[src/rtl/alu_div_seq.sv]
`default_nettype none
// ============================================================================
//  Module   : alu_div_seq
//  Brief    : Sequential signed divider / modulo unit. Runs one restoring
//             shift-subtract step per cycle on operand magnitudes, then
//             applies C-style signs (quotient truncates toward zero,
//             remainder takes the dividend's sign). Divide-by-zero
//             completes immediately with a flag.
//  Revision : 1.0 - initial release
// ============================================================================
module alu_div_seq #(
  parameter int WIDTH = 32,
  parameter int CNT_W = 5
) (
  input  logic             clk,
  input  logic             rstn,
  input  logic             start,
  input  logic             op_mod,
  input  logic [WIDTH-1:0] opa,
  input  logic [WIDTH-1:0] opb,
  input  logic             flush,
  output logic             busy,
  output logic             done,
  output logic [WIDTH-1:0] result,
  output logic             dbz
);

  typedef enum logic [1:0] {
    S_IDLE = 2'd0,
    S_CALC = 2'd1,
    S_DONE = 2'd2
  } state_t;

  localparam logic [CNT_W-1:0] C_LAST_CNT = CNT_W'(WIDTH - 1);

  state_t             state_q, state_d;
  logic [CNT_W-1:0]   cnt_q, cnt_d;
  logic [WIDTH-1:0]   quo_q, quo_d;     // dividend magnitude, shifted into quotient
  logic [WIDTH-1:0]   rem_q, rem_d;     // partial remainder
  logic [WIDTH-1:0]   dvs_q, dvs_d;     // divisor magnitude
  logic               neg_a_q, neg_a_d;
  logic               neg_b_q, neg_b_d;
  logic               mod_q, mod_d;
  logic               busy_q, busy_d;
  logic               done_q, done_d;
  logic [WIDTH-1:0]   result_q, result_d;
  logic               dbz_q, dbz_d;

  // datapath for one restoring step and operand magnitudes
  logic [WIDTH:0]     w_shifted;
  logic [WIDTH:0]     w_diff;
  logic               w_fits;
  logic [WIDTH-1:0]   w_quo_step;
  logic [WIDTH-1:0]   w_rem_step;
  logic [WIDTH-1:0]   w_mag_a;
  logic [WIDTH-1:0]   w_mag_b;

  // Next-state, datapath step and registered-output computation.
  always_comb begin
    state_d  = state_q;
    cnt_d    = cnt_q;
    quo_d    = quo_q;
    rem_d    = rem_q;
    dvs_d    = dvs_q;
    neg_a_d  = neg_a_q;
    neg_b_d  = neg_b_q;
    mod_d    = mod_q;
    done_d   = 1'b0;
    result_d = result_q;
    dbz_d    = dbz_q;

    // Bring the next dividend bit into the remainder and try to subtract.
    w_shifted  = {rem_q, quo_q[WIDTH-1]};
    w_diff     = w_shifted - {1'b0, dvs_q};
    w_fits     = ~w_diff[WIDTH];
    w_quo_step = {quo_q[WIDTH-2:0], w_fits};
    w_rem_step = w_fits ? w_diff[WIDTH-1:0] : w_shifted[WIDTH-1:0];

    // Most-negative operand maps to 2^(WIDTH-1), which still fits unsigned.
    w_mag_a = opa[WIDTH-1] ? (~opa + 1'b1) : opa;
    w_mag_b = opb[WIDTH-1] ? (~opb + 1'b1) : opb;

    case (state_q)
      S_IDLE: begin
        if (start && !flush) begin
          if (opb == '0) begin
            state_d  = S_DONE;
            done_d   = 1'b1;
            dbz_d    = 1'b1;
            result_d = op_mod ? opa : '1;
          end else begin
            state_d = S_CALC;
            quo_d   = w_mag_a;
            dvs_d   = w_mag_b;
            rem_d   = '0;
            neg_a_d = opa[WIDTH-1];
            neg_b_d = opb[WIDTH-1];
            mod_d   = op_mod;
            cnt_d   = '0;
          end
        end
      end
      S_CALC: begin
        if (flush) begin
          state_d = S_IDLE;
        end else begin
          quo_d = w_quo_step;
          rem_d = w_rem_step;
          cnt_d = cnt_q + 1'b1;
          if (cnt_q == C_LAST_CNT) begin
            // Final step: apply signs to the freshly computed magnitudes.
            state_d = S_DONE;
            done_d  = 1'b1;
            dbz_d   = 1'b0;
            if (mod_q) begin
              result_d = neg_a_q ? (~w_rem_step + 1'b1) : w_rem_step;
            end else begin
              result_d = (neg_a_q ^ neg_b_q) ? (~w_quo_step + 1'b1) : w_quo_step;
            end
          end
        end
      end
      S_DONE: begin
        state_d = S_IDLE;
      end
      default: begin
        state_d = S_IDLE;
      end
    endcase

    busy_d = (state_d != S_IDLE);
  end

  // State and output registers, cleared asynchronously by reset.
  always_ff @(posedge clk or negedge rstn) begin
    if (!rstn) begin
      state_q  <= S_IDLE;
      cnt_q    <= '0;
      quo_q    <= '0;
      rem_q    <= '0;
      dvs_q    <= '0;
      neg_a_q  <= 1'b0;
      neg_b_q  <= 1'b0;
      mod_q    <= 1'b0;
      busy_q   <= 1'b0;
      done_q   <= 1'b0;
      result_q <= '0;
      dbz_q    <= 1'b0;
    end else begin
      state_q  <= state_d;
      cnt_q    <= cnt_d;
      quo_q    <= quo_d;
      rem_q    <= rem_d;
      dvs_q    <= dvs_d;
      neg_a_q  <= neg_a_d;
      neg_b_q  <= neg_b_d;
      mod_q    <= mod_d;
      busy_q   <= busy_d;
      done_q   <= done_d;
      result_q <= result_d;
      dbz_q    <= dbz_d;
    end
  end

  assign busy   = busy_q;
  assign done   = done_q;
  assign result = result_q;
  assign dbz    = dbz_q;

endmodule
`default_nettype wire

[config.mk]
export PLATFORM = ihp-sg13g2
export DESIGN_NAME = alu_div_seq
export DESIGN_NICKNAME = d
export VERILOG_FILES = /design/src/rtl/alu_div_seq.sv
export SDC_FILE = /design/constraint.sdc
export NUM_CORES = 1
export LEC_CHECK = 0
export ABC_AREA = 1
export BUFFER_PORTS_ARGS = -buffer_cell sg13g2_buf_2
export CAP_MARGIN = 0
export CORE_MARGIN = 20
export CORE_UTILIZATION = 35
export DETAILED_ROUTE_END_ITERATION = 10
export PLACE_DENSITY = 0.65
export SKIP_LAST_GASP = 1
export SLEW_MARGIN = 20
export SYNTH_ARGS = -nofsm -noshare
export SYNTH_HDL_FRONTEND = slang
export SYNTH_SLANG_ARGS = --single-unit
[constraint.sdc]
create_clock -name clk -period 4.3 [get_ports clk]
set_clock_uncertainty 0.2 [all_clocks]
set_input_delay 0.86 -clock clk [delete_from_list [all_inputs] [get_ports clk]]
set_output_delay 0.86 -clock clk [all_outputs]
set_load 0.005 [all_outputs]
After elaboration in Yosys (flattened, before gate mapping)
Cells that the tools add are included.
- equal/unequal tests: 7
- bitwise operators: 7
- add/sub/neg operators: 6
- muxes and demuxes: 39
- reduce and logical (&&, ||, !) cells: 9
- operators by type and width (operator ; number):
    $mux W32 ; 17
    $pmux W32 S2 ; 3
    $add A32 B1 Y32 const B ; 4
    $not A32 Y32 ; 4
    $sub A33 B32 Y33 ; 1
    $logic_not A32 Y1 ; 1
    $mux W5 ; 3
    $ne A2 B2 Y1 const B ; 5
    $pmux W5 S2 ; 1
    $mux W1 ; 8
    $mux W2 ; 4
    $add A5 B1 Y5 const B ; 1
    $eq A5 B5 Y1 const B ; 1
    $reduce_and A5 Y1 ; 1
    $pmux W1 S2 ; 2
    $pmux W2 S2 ; 1
    $reduce_and A4 Y1 ; 1
    $reduce_bool A2 Y1 ; 2
    $reduce_and A3 Y1 ; 1
    $eq A2 B1 Y1 const B ; 1
    $logic_not A2 Y1 ; 1
    $not A1 Y1 ; 2
    $logic_and A1 B1 Y1 ; 1
    $logic_not A1 Y1 ; 1
    $xor A1 B1 Y1 ; 1
- input bits: 69
- bits in registers: 141
- output and inout bits: 35
- logic and storage cells: 80

Depth between registers and ports, before layout
Gate-level depths: netlist of run 1.
- word-level depth: 9
- mapped depth: 51
- depth with buffers taken out: 50

Least setup slack after synthesis of run 1
Ideal clock, no wire load.
- kind: input-to-reg
- from: input port opb[0]
- to: register result_q[22] (netlist: result[22])
- cell stages on the path: 41
- required time: 3.970 ns
- path buffers: 2
- setup time: 0.130 ns
- data arrival time: 4.217 ns
- setup slack: -0.246 ns
- cells stage by stage: or3_1 or2_1 nor3_1 nand2_1 or2_1 or2_1 nor2_1 inv_1 nor3_1 nand2b_1 nor2_1 inv_1 nor2_1 inv_1 nor3_1 nand2b_1 nor2_1 inv_1 [... 5 more ...] inv_1 nor3_1 inv_1 nor2_1 inv_1 nor2_1 inv_1 nor2_1 inv_1 nor3_1 inv_1 o21ai_1 nand3_1 buf_2 inv_1 buf_1 nand3_1 o21ai_1
- RTL lines (item ; RTL line ; RTL):
    start: declaration ; 20 ; input logic [WIDTH-1:0] opb,
    end signal: assignment ; 160 ; result_q <= result_d;
    end: declaration ; 46 ; logic [WIDTH-1:0] result_q, result_d;

Final worst setup path of run 1
- from: register dvs_q[1]
- to: register result_q[30] (netlist: result[30])
- cells in the longest elaborated chain, start to end: 9
- elaborated cells on any way between the ends: 13
- those cells by class: add/sub (3); mux (7); bitwise (3)
- RTL lines (item ; RTL line ; RTL):
    start: declaration ; 40 ; logic [WIDTH-1:0] dvs_q, dvs_d;
    start signal: assignment ; 154 ; dvs_q <= dvs_d;
    $sub A33 B32 Y33 (*) ; 74 ; w_diff = w_shifted - {1'b0, dvs_q};
    $mux W32 or $not A1 Y1 (tied branches) ; 77, 75 ;
    $not A32 Y32, on equally long branches ; 116, 118 ;
    $add A32 B1 Y32, on equally long branches ; 116, 118 ;
    $mux W32, on equally long branches ; 116, 118 ;
    $mux W32 (*) ; 115 ; if (mod_q) begin
    $mux W32 (*) ; 110 ; if (cnt_q == C_LAST_CNT) begin
    $mux W32 (*) ; 104 ; if (flush) begin
    $pmux W32 S2 (*) ; 83 ; case (state_q)
Every way passes the cells marked *; elsewhere a longest branch is shown, timed or not. The select of a mux whose other input is x is not followed.
A chain may end at the register's enable or synchronous reset.

==> results.sh, run 1 <==
export IMPL_status="finished with violations"
export IMPL_violations="fanout limit, setup timing"
export IMPL_drv_fanout=1
export IMPL_p_sw_mw=1.57
export IMPL_post_route_period_util_pct=110
export IMPL_rrSetupSlack_ps=-430
export IMPL_cts_tree="done"
export IMPL_layout_drive_gt1_share_pct=15.5
export IMPL_hp_class="reg -> reg"
export IMPL_start_util_pct=35.6
export IMPL_dp_hpwl_um=38600
export IMPL_cp_end_kind="flip-flop"
export IMPL_path_clk_slew_ps=30
export IMPL_clock_sinks=140
export IMPL_slowest_delay_ps=210
export IMPL_finalCriticalPeriod_ps=4730
export IMPL_tap_cell_count=0
export IMPL_fin_ws_ps=-425
export IMPL_combPwrFrac_pct=28.5
export IMPL_fmax_mhz=212
export IMPL_rr_worst_depth=51
export IMPL_cp_max_fo=5
export IMPL_root_buffer="buf_8"
export IMPL_insertion_delay_ps=370
export IMPL_htree_levels=5
export IMPL_final_hold_viol_count=0
export IMPL_overflow=0
export IMPL_final_core_utilization_pct=49.1
export IMPL_slew_violations=0
export IMPL_cts_buffers=49
export IMPL_antenna_found_initial=0
export IMPL_timing_rr_end="result[30]"
export IMPL_grt_start_max_net_pins=17
export IMPL_relSlewSlack_pct=85.8
export IMPL_pin_count=104
export IMPL_drt_pass1_iterations=5
export IMPL_grt_first_pass_wirelength_um=82500
export IMPL_ys_warn_count=1
export IMPL_wl_per_cell_um=23.9
export IMPL_portBuffers=103
export IMPL_share_seq_of_total_power_pct=42.7
export IMPL_num_antenna_cells=0
export IMPL_ant_nets=0
export IMPL_dr_first_iter_drc_count=895
export IMPL_die_x_um=274
export IMPL_core_area_um2=53900
export IMPL_synth_ff_type="dfrbpq_1"
export IMPL_synthCells=1584
export IMPL_tightest_slew_ps=356
export IMPL_whs_path_depth=2
export IMPL_via_count=13100
export IMPL_grt_usage_pct=9.14
export IMPL_cap_violations=0
export IMPL_preCtsSetupSlack_ps=-582
export IMPL_whs_endpoint="cnt_q[3]"
export IMPL_synth_seq_cells=140
export IMPL_peakVddDrop_uv=6000
export IMPL_die_area_um2=75200
export IMPL_synthesis_area_um2=19200
export IMPL_power_density_nw_per_um2=212
export IMPL_cp_data_arrival_time_ps=4780
export IMPL_internal_power_mw=4.04
export IMPL_crit_path_frequent_cell="buf_1"
export IMPL_rsz0062_at_grt="yes"
export IMPL_fp_dieH_um=274
export IMPL_gp_routability_congestion=0.520
export IMPL_worstPathRequired_ps=4350
export IMPL_switching_share_pct=28.0
export IMPL_syn2layout_area_growth_pct=37.8
export IMPL_critPathSlowestCell="nand4_1"
export IMPL_fin_nets=2316
export IMPL_first_global_vias=12700
export IMPL_p_leak_nw=1870
export IMPL_clockBufferDepth=3
export IMPL_cp_start_kind="flip-flop"
export IMPL_totalWireLength_um=53900
export IMPL_crit_type="reg -> reg"
export IMPL_drc=0
export IMPL_fillers=3259
export IMPL_holdCritStartpoint="cnt_q[3]"
export IMPL_vias_per_cell=5.82
export IMPL_syn_num_nets=1653
export IMPL_ys_types=32
export IMPL_r2r_start="dvs_q[1]"
export IMPL_ys_seq_area_share_pct=35.7
export IMPL_rows=61
export IMPL_setup_viol=20
export IMPL_syn_area_per_cell_um2=12.1
export IMPL_clkPwrFrac_pct=28.8
[state kept, by name (all words and copies together) (netlist names)]
| name | flops |
|---|---|
| dvs_q | 32 |
| quo_q | 32 |
| rem_q | 32 |
| result | 32 |
| cnt_q | 5 |
| busy | 1 |
| dbz | 1 |
| done | 1 |
| mod_q | 1 |
| neg_a_q | 1 |
| neg_b_q | 1 |
| state_q | 1 |
[worst max-delay path: cells and delay by family, from the launching register on]
family | cells | cell delay, ps
flops | 1 | 190
simple gates | 20 | 1960
buf+inv | 28 | 1940
compound gates | 3 | 320
[Yosys cell counts, types with 10 or more instances]
library cell,instances,area [um2]
nor2_1,172,1250
nor3_1,45,408
a21o_1,22,279
a221oi_1,22,319
xor2_1,22,319
xnor2_1,40,581
o21ai_1,183,1660
buf_1,74,537
nor2b_1,20,181
nand3b_1,22,279
nand2_1,242,1760
dfrbpq_1,140,6860
nand2_2,24,261
a21oi_1,147,1330
nand3_1,98,889
and2_1,30,272
nand2b_1,25,227
inv_1,200,1090
and3_1,10,127
nand4_1,12,131
[layout by cell type (no fill, tap or decap), types with 12 or more instances in the layout]
cell type	netlist	final
nand4_1	12	12
nor3_1	45	33
buf_8	1	55
a221oi_1	22	22
nor2b_1	20	19
buf_4	0	13
a21oi_2	2	17
nor2_2	2	23
nand2_2	24	47
nand3_1	98	98
nand2b_1	25	25
buf_1	74	521
nand3b_1	22	22
o21ai_1	183	183
nor2_1	172	151
and2_1	30	29
xor2_1	22	22
a21o_1	22	21
xnor2_1	40	40
buf_16	0	21
nor3_2	6	18
a21oi_1	147	132
inv_2	0	13
dfrbpq_1	140	138
nand2_1	242	219
inv_1	200	198
buf_2	5	131
[cell families after synthesis]
family                 synth area share, %
AND/OR/NAND/NOR                       31.1
XOR/XNOR                              4.69
AO/OA/AOI/OAI                         19.0
flip-flops                            35.7
multiplexers                         0.472
buffers and inverters                 8.99
[worst max path at each step]
stage	startpoint	to	slack [ps]	cells after the start
global route	dvs_q[1]	result[25]	-810	49
detailed placement	opb[0]	rem_q[27]	-580	43
floorplan	opb[0]	result[11]	30	41
global placement	opb[0]	result[8]	-360	42
CTS	dvs_q[0]	result[25]	-190	47
finish	dvs_q[1]	result[30]	-430	51
[metal layers]
| metal | track usage (%) | vias to the layer above | share of wire (%) | wire length [um] |
|---|---|---|---|---|
| Metal1 | - | 6651 | - | - |
| Metal2 | 23.5 | 5923 | 53 | 28300 |
| Metal3 | 13.4 | 570 | 40 | 21600 |
| Metal5 | 0 | - | 0 | 0 |
| Metal4 | 0.846 | 0 | 7.3 | 3950 |
[cell type report]
class / instances / area [um2] / share of cell area, %
clock inverter: 12 / 65.3 / 0.247
multi-input combinational: 1161 / 11000 / 41.4
sequential: 140 / 6860 / 25.9
timing repair buffer: 692 / 5900 / 22.3
inverter: 203 / 1160 / 4.37
clock buffer: 49 / 1500 / 5.68
[power by group through the flow]
stage          logic (mW)  clock network, mW  registers [mW]
3_3_place_gp         1.36                  0            2.40
3_5_place_dp         1.39                  0            2.40
4_1_cts              1.53               1.62            2.39
6_report             1.60               1.61            2.39
5_1_grt              1.78               1.69            2.42
2_1_floorplan       0.865                  0            2.34
[stage by stage]
stage / cells / area (um2) / TNS [ps] / power, mW / hold WS (ps)
2_1_floorplan: 1584 / 19300 / 0 / 3.21 / 61.4
3_3_place_gp: 1929 / 22300 / -35510 / 3.76 / 71.1
3_5_place_dp: 1932 / 22400 / -58120 / 3.79 / 76.8
4_1_cts: 2262 / 26100 / -2570 / 5.53 / 85.0
5_1_grt: 2257 / 26500 / -17350 / 5.89 / 99.1
6_report: 2257 / 26500 / -6180 / 5.61 / 84.6
[timing repair]
| item | CTS | global route |
|---|---|---|
| hold buffers | 0 | 0 |
| setup buffers | 280 | 74 |
| gates cloned | 0 | 0 |
| setup endpoints to repair | 77 | 139 |
| resized for setup | 47 | 76 |
| pin swaps | 29 | 68 |
Note: power is estimated with default switching activity, not from simulation.
==> run 2, diff against run 1 <==
- CORE_UTILIZATION: 35 -> 47
- PLACE_DENSITY: 0.65 -> 0.8
- REMOVE_ABC_BUFFERS: unset -> 1
==> run 2 against run 1 <==
  * The run still ends with fanout limit, setup timing unresolved
  * Utilization increased by 20 points
  * Combinational power increased by 17%
  * Register-to-register slack got worse by 540 ps
  * Setup slack got worse by 540 ps
  * Flip-flop and latch count unchanged
  * Cell area increased by 3.4%
  * Critical path depth increased by 1
  * Clock-buffer cell count unchanged
  * Fmax decreased by 10%
  * Sequential share of layout area decreased by 0.83 points
  * Critical path type unchanged
  * Critical endpoint is now result[23]
  * Highest routed layer is now Metal5
==> results.sh, run 2 (same netlist as run 1, synthesis figures left out) <==
export IMPL_status="finished with violations"
export IMPL_violations="fanout limit, setup timing"
export IMPL_critPathBufInv=7
export IMPL_dp_hpwl_um=36900
export IMPL_slew_violations=0
export IMPL_fp_dieH_um=242
export IMPL_mostFrequentLayoutCells="504 x buf_1, 195 x inv_1, 188 x nand2_1"
export IMPL_path_clk_slew_ps=30
export IMPL_tap_cell_count=0
export IMPL_fin_nets=2308
export IMPL_drt_pass1_iterations=5
export IMPL_rsz0062_at_grt="yes"
export IMPL_peakVddDrop_uv=6470
export IMPL_htree_levels=5
export IMPL_switching_share_pct=30.4
export IMPL_vias_per_cell=6.74
export IMPL_rows=52
export IMPL_antenna_found_initial=0
export IMPL_crit_path_frequent_cell="nand2_2"
export IMPL_cp_max_fo=7
export IMPL_overflow=0
export IMPL_drv_fanout=1
export IMPL_cp_data_arrival_time_ps=5320
export IMPL_finalCriticalPeriod_ps=5260
export IMPL_cp_end_kind="flip-flop"
export IMPL_fmax_mhz=190
export IMPL_critPathSlowestCell="nand4_1"
export IMPL_post_route_period_util_pct=122
export IMPL_die_area_um2=58600
export IMPL_wl_per_cell_um=29.4
export IMPL_root_buffer="buf_8"
export IMPL_worstPathRequired_ps=4360
export IMPL_tightest_slew_ps=421
export IMPL_layout_commonest_cell="buf_1"
export IMPL_share_seq_of_total_power_pct=40.6
export IMPL_insertion_delay_ps=400
export IMPL_core_area_um2=39600
export IMPL_crit_type="reg -> reg"
export IMPL_start_util_pct=48.5
export IMPL_combPwrFrac_pct=31.6
export IMPL_first_global_vias=12700
export IMPL_p_sw_mw=1.81
export IMPL_rr_worst_depth=52
export IMPL_grt_first_pass_wirelength_um=85100
export IMPL_grt_start_max_net_pins=17
export IMPL_num_antenna_cells=0
export IMPL_setup_viol=124
export IMPL_grt_usage_pct=12.4
export IMPL_crit_cells=52
export IMPL_layout_drive_gt1_share_pct=18.7
export IMPL_final_hold_viol_count=0
export IMPL_drc=0
export IMPL_ant_nets=0
export IMPL_via_count=15200
export IMPL_fin_ws_ps=-962
export IMPL_clkPwrFrac_pct=27.8
export IMPL_totalWireLength_um=66100
export IMPL_p_leak_nw=1030
export IMPL_internal_power_mw=4.14
export IMPL_syn2layout_area_growth_pct=42.4
export IMPL_cts_tree="done"
export IMPL_relSlewSlack_pct=83.2
export IMPL_portBuffers=103
export IMPL_whs_path_depth=2
export IMPL_cts_hold_fix_buffers=0
export IMPL_crit_family="simple AND/OR/NAND/NOR gates"
export IMPL_cts_buffers=49
export IMPL_cap_violations=0
export IMPL_preCtsSetupSlack_ps=-646
export IMPL_power_density_nw_per_um2=218
export IMPL_clockBufferDepth=3
export IMPL_die_x_um=242
export IMPL_cp_start_kind="flip-flop"
export IMPL_slowest_delay_ps=220
export IMPL_gp_routability_congestion=0.527
export IMPL_finalSetupTns_ps=-29850
export IMPL_dr_first_iter_drc_count=1607
export IMPL_hold_ws_ps=92.3
export IMPL_clock_sinks=140
export IMPL_hp_class="reg -> reg"
export IMPL_pin_count=104
run 2: changes by cell type in the layout (fill, tap and decap cells not counted), sizes merged:
| cell | previous run | this run |
|---|---|---|
| buf | 741 | 733 |
run 2: final cells by class:
type                    instances  area, um2
clock buffers                  49       1500
clock inverters                12       65.3
fillers                      1688      12300
inverters                     203       1170
multi-input cells            1161      11200
flip-flops and latches        140       6870
repair buffers                684       6550
run 2: per-layer routing:
| layer | share of wire (%) | global-route usage, % | vias up | wire (um) |
|---|---|---|---|---|
| Metal5 | 0.23 | 0 | - | 153 |
| Metal4 | 19 | 2.93 | 47 | 12900 |
| Metal3 | 36 | 16.4 | 1632 | 23900 |
| Metal2 | 44 | 32.2 | 6847 | 29200 |
| Metal1 | - | - | 6633 | - |
run 2: through the flow:
step	total power [mW]	cells	utilization [%]	area [um2]
2_1_floorplan	3.18	1504	-	18600
3_3_place_gp	3.70	1899	55.5	22000
3_5_place_dp	3.76	1899	55.5	22000
4_1_cts	5.55	2152	63.5	25200
5_1_grt	6.17	2249	69.0	27400
6_report	5.95	2249	69.0	27400
run 2: power groups by stage:
stage               Sequential, mW  Clock (mW)  Combinational, mW
global placement              2.40           0               1.31
finish                        2.41        1.66               1.88
global route                  2.44        1.72               2.01
detailed placement            2.40           0               1.36
CTS                           2.40        1.61               1.54
floorplan                     2.37           0              0.812
run 2: final timing paths:
kind / from / endpoint / slack [ps]
min reg2reg: result[30] / result[30] / 90
max in group asynchronous: rstn / rem_q[27] / 2250
min in group asynchronous: rstn / quo_q[5] / 520
min: result[30] / result[30] / 90
max: dvs_q[0] / result[23] / -960
max reg2reg: dvs_q[0] / result[23] / -960
run 2: what timing repair did:
action	in CTS	in global routing
gates resized for setup	47	211
gates cloned	0	0
hold endpoints to repair	0	0
setup endpoints to repair	132	139
setup buffers	203	184
pin swaps	30	101
run 2: worst reg2reg max path, delay by kind of cell, from the launching register on:
family / cells / stage delay [ps]
buffers and inverters: 7 / 660
flip-flops: 1 / 200
AND/OR/NAND/NOR: 42 / 3780
AO/OA/AOI/OAI: 3 / 280
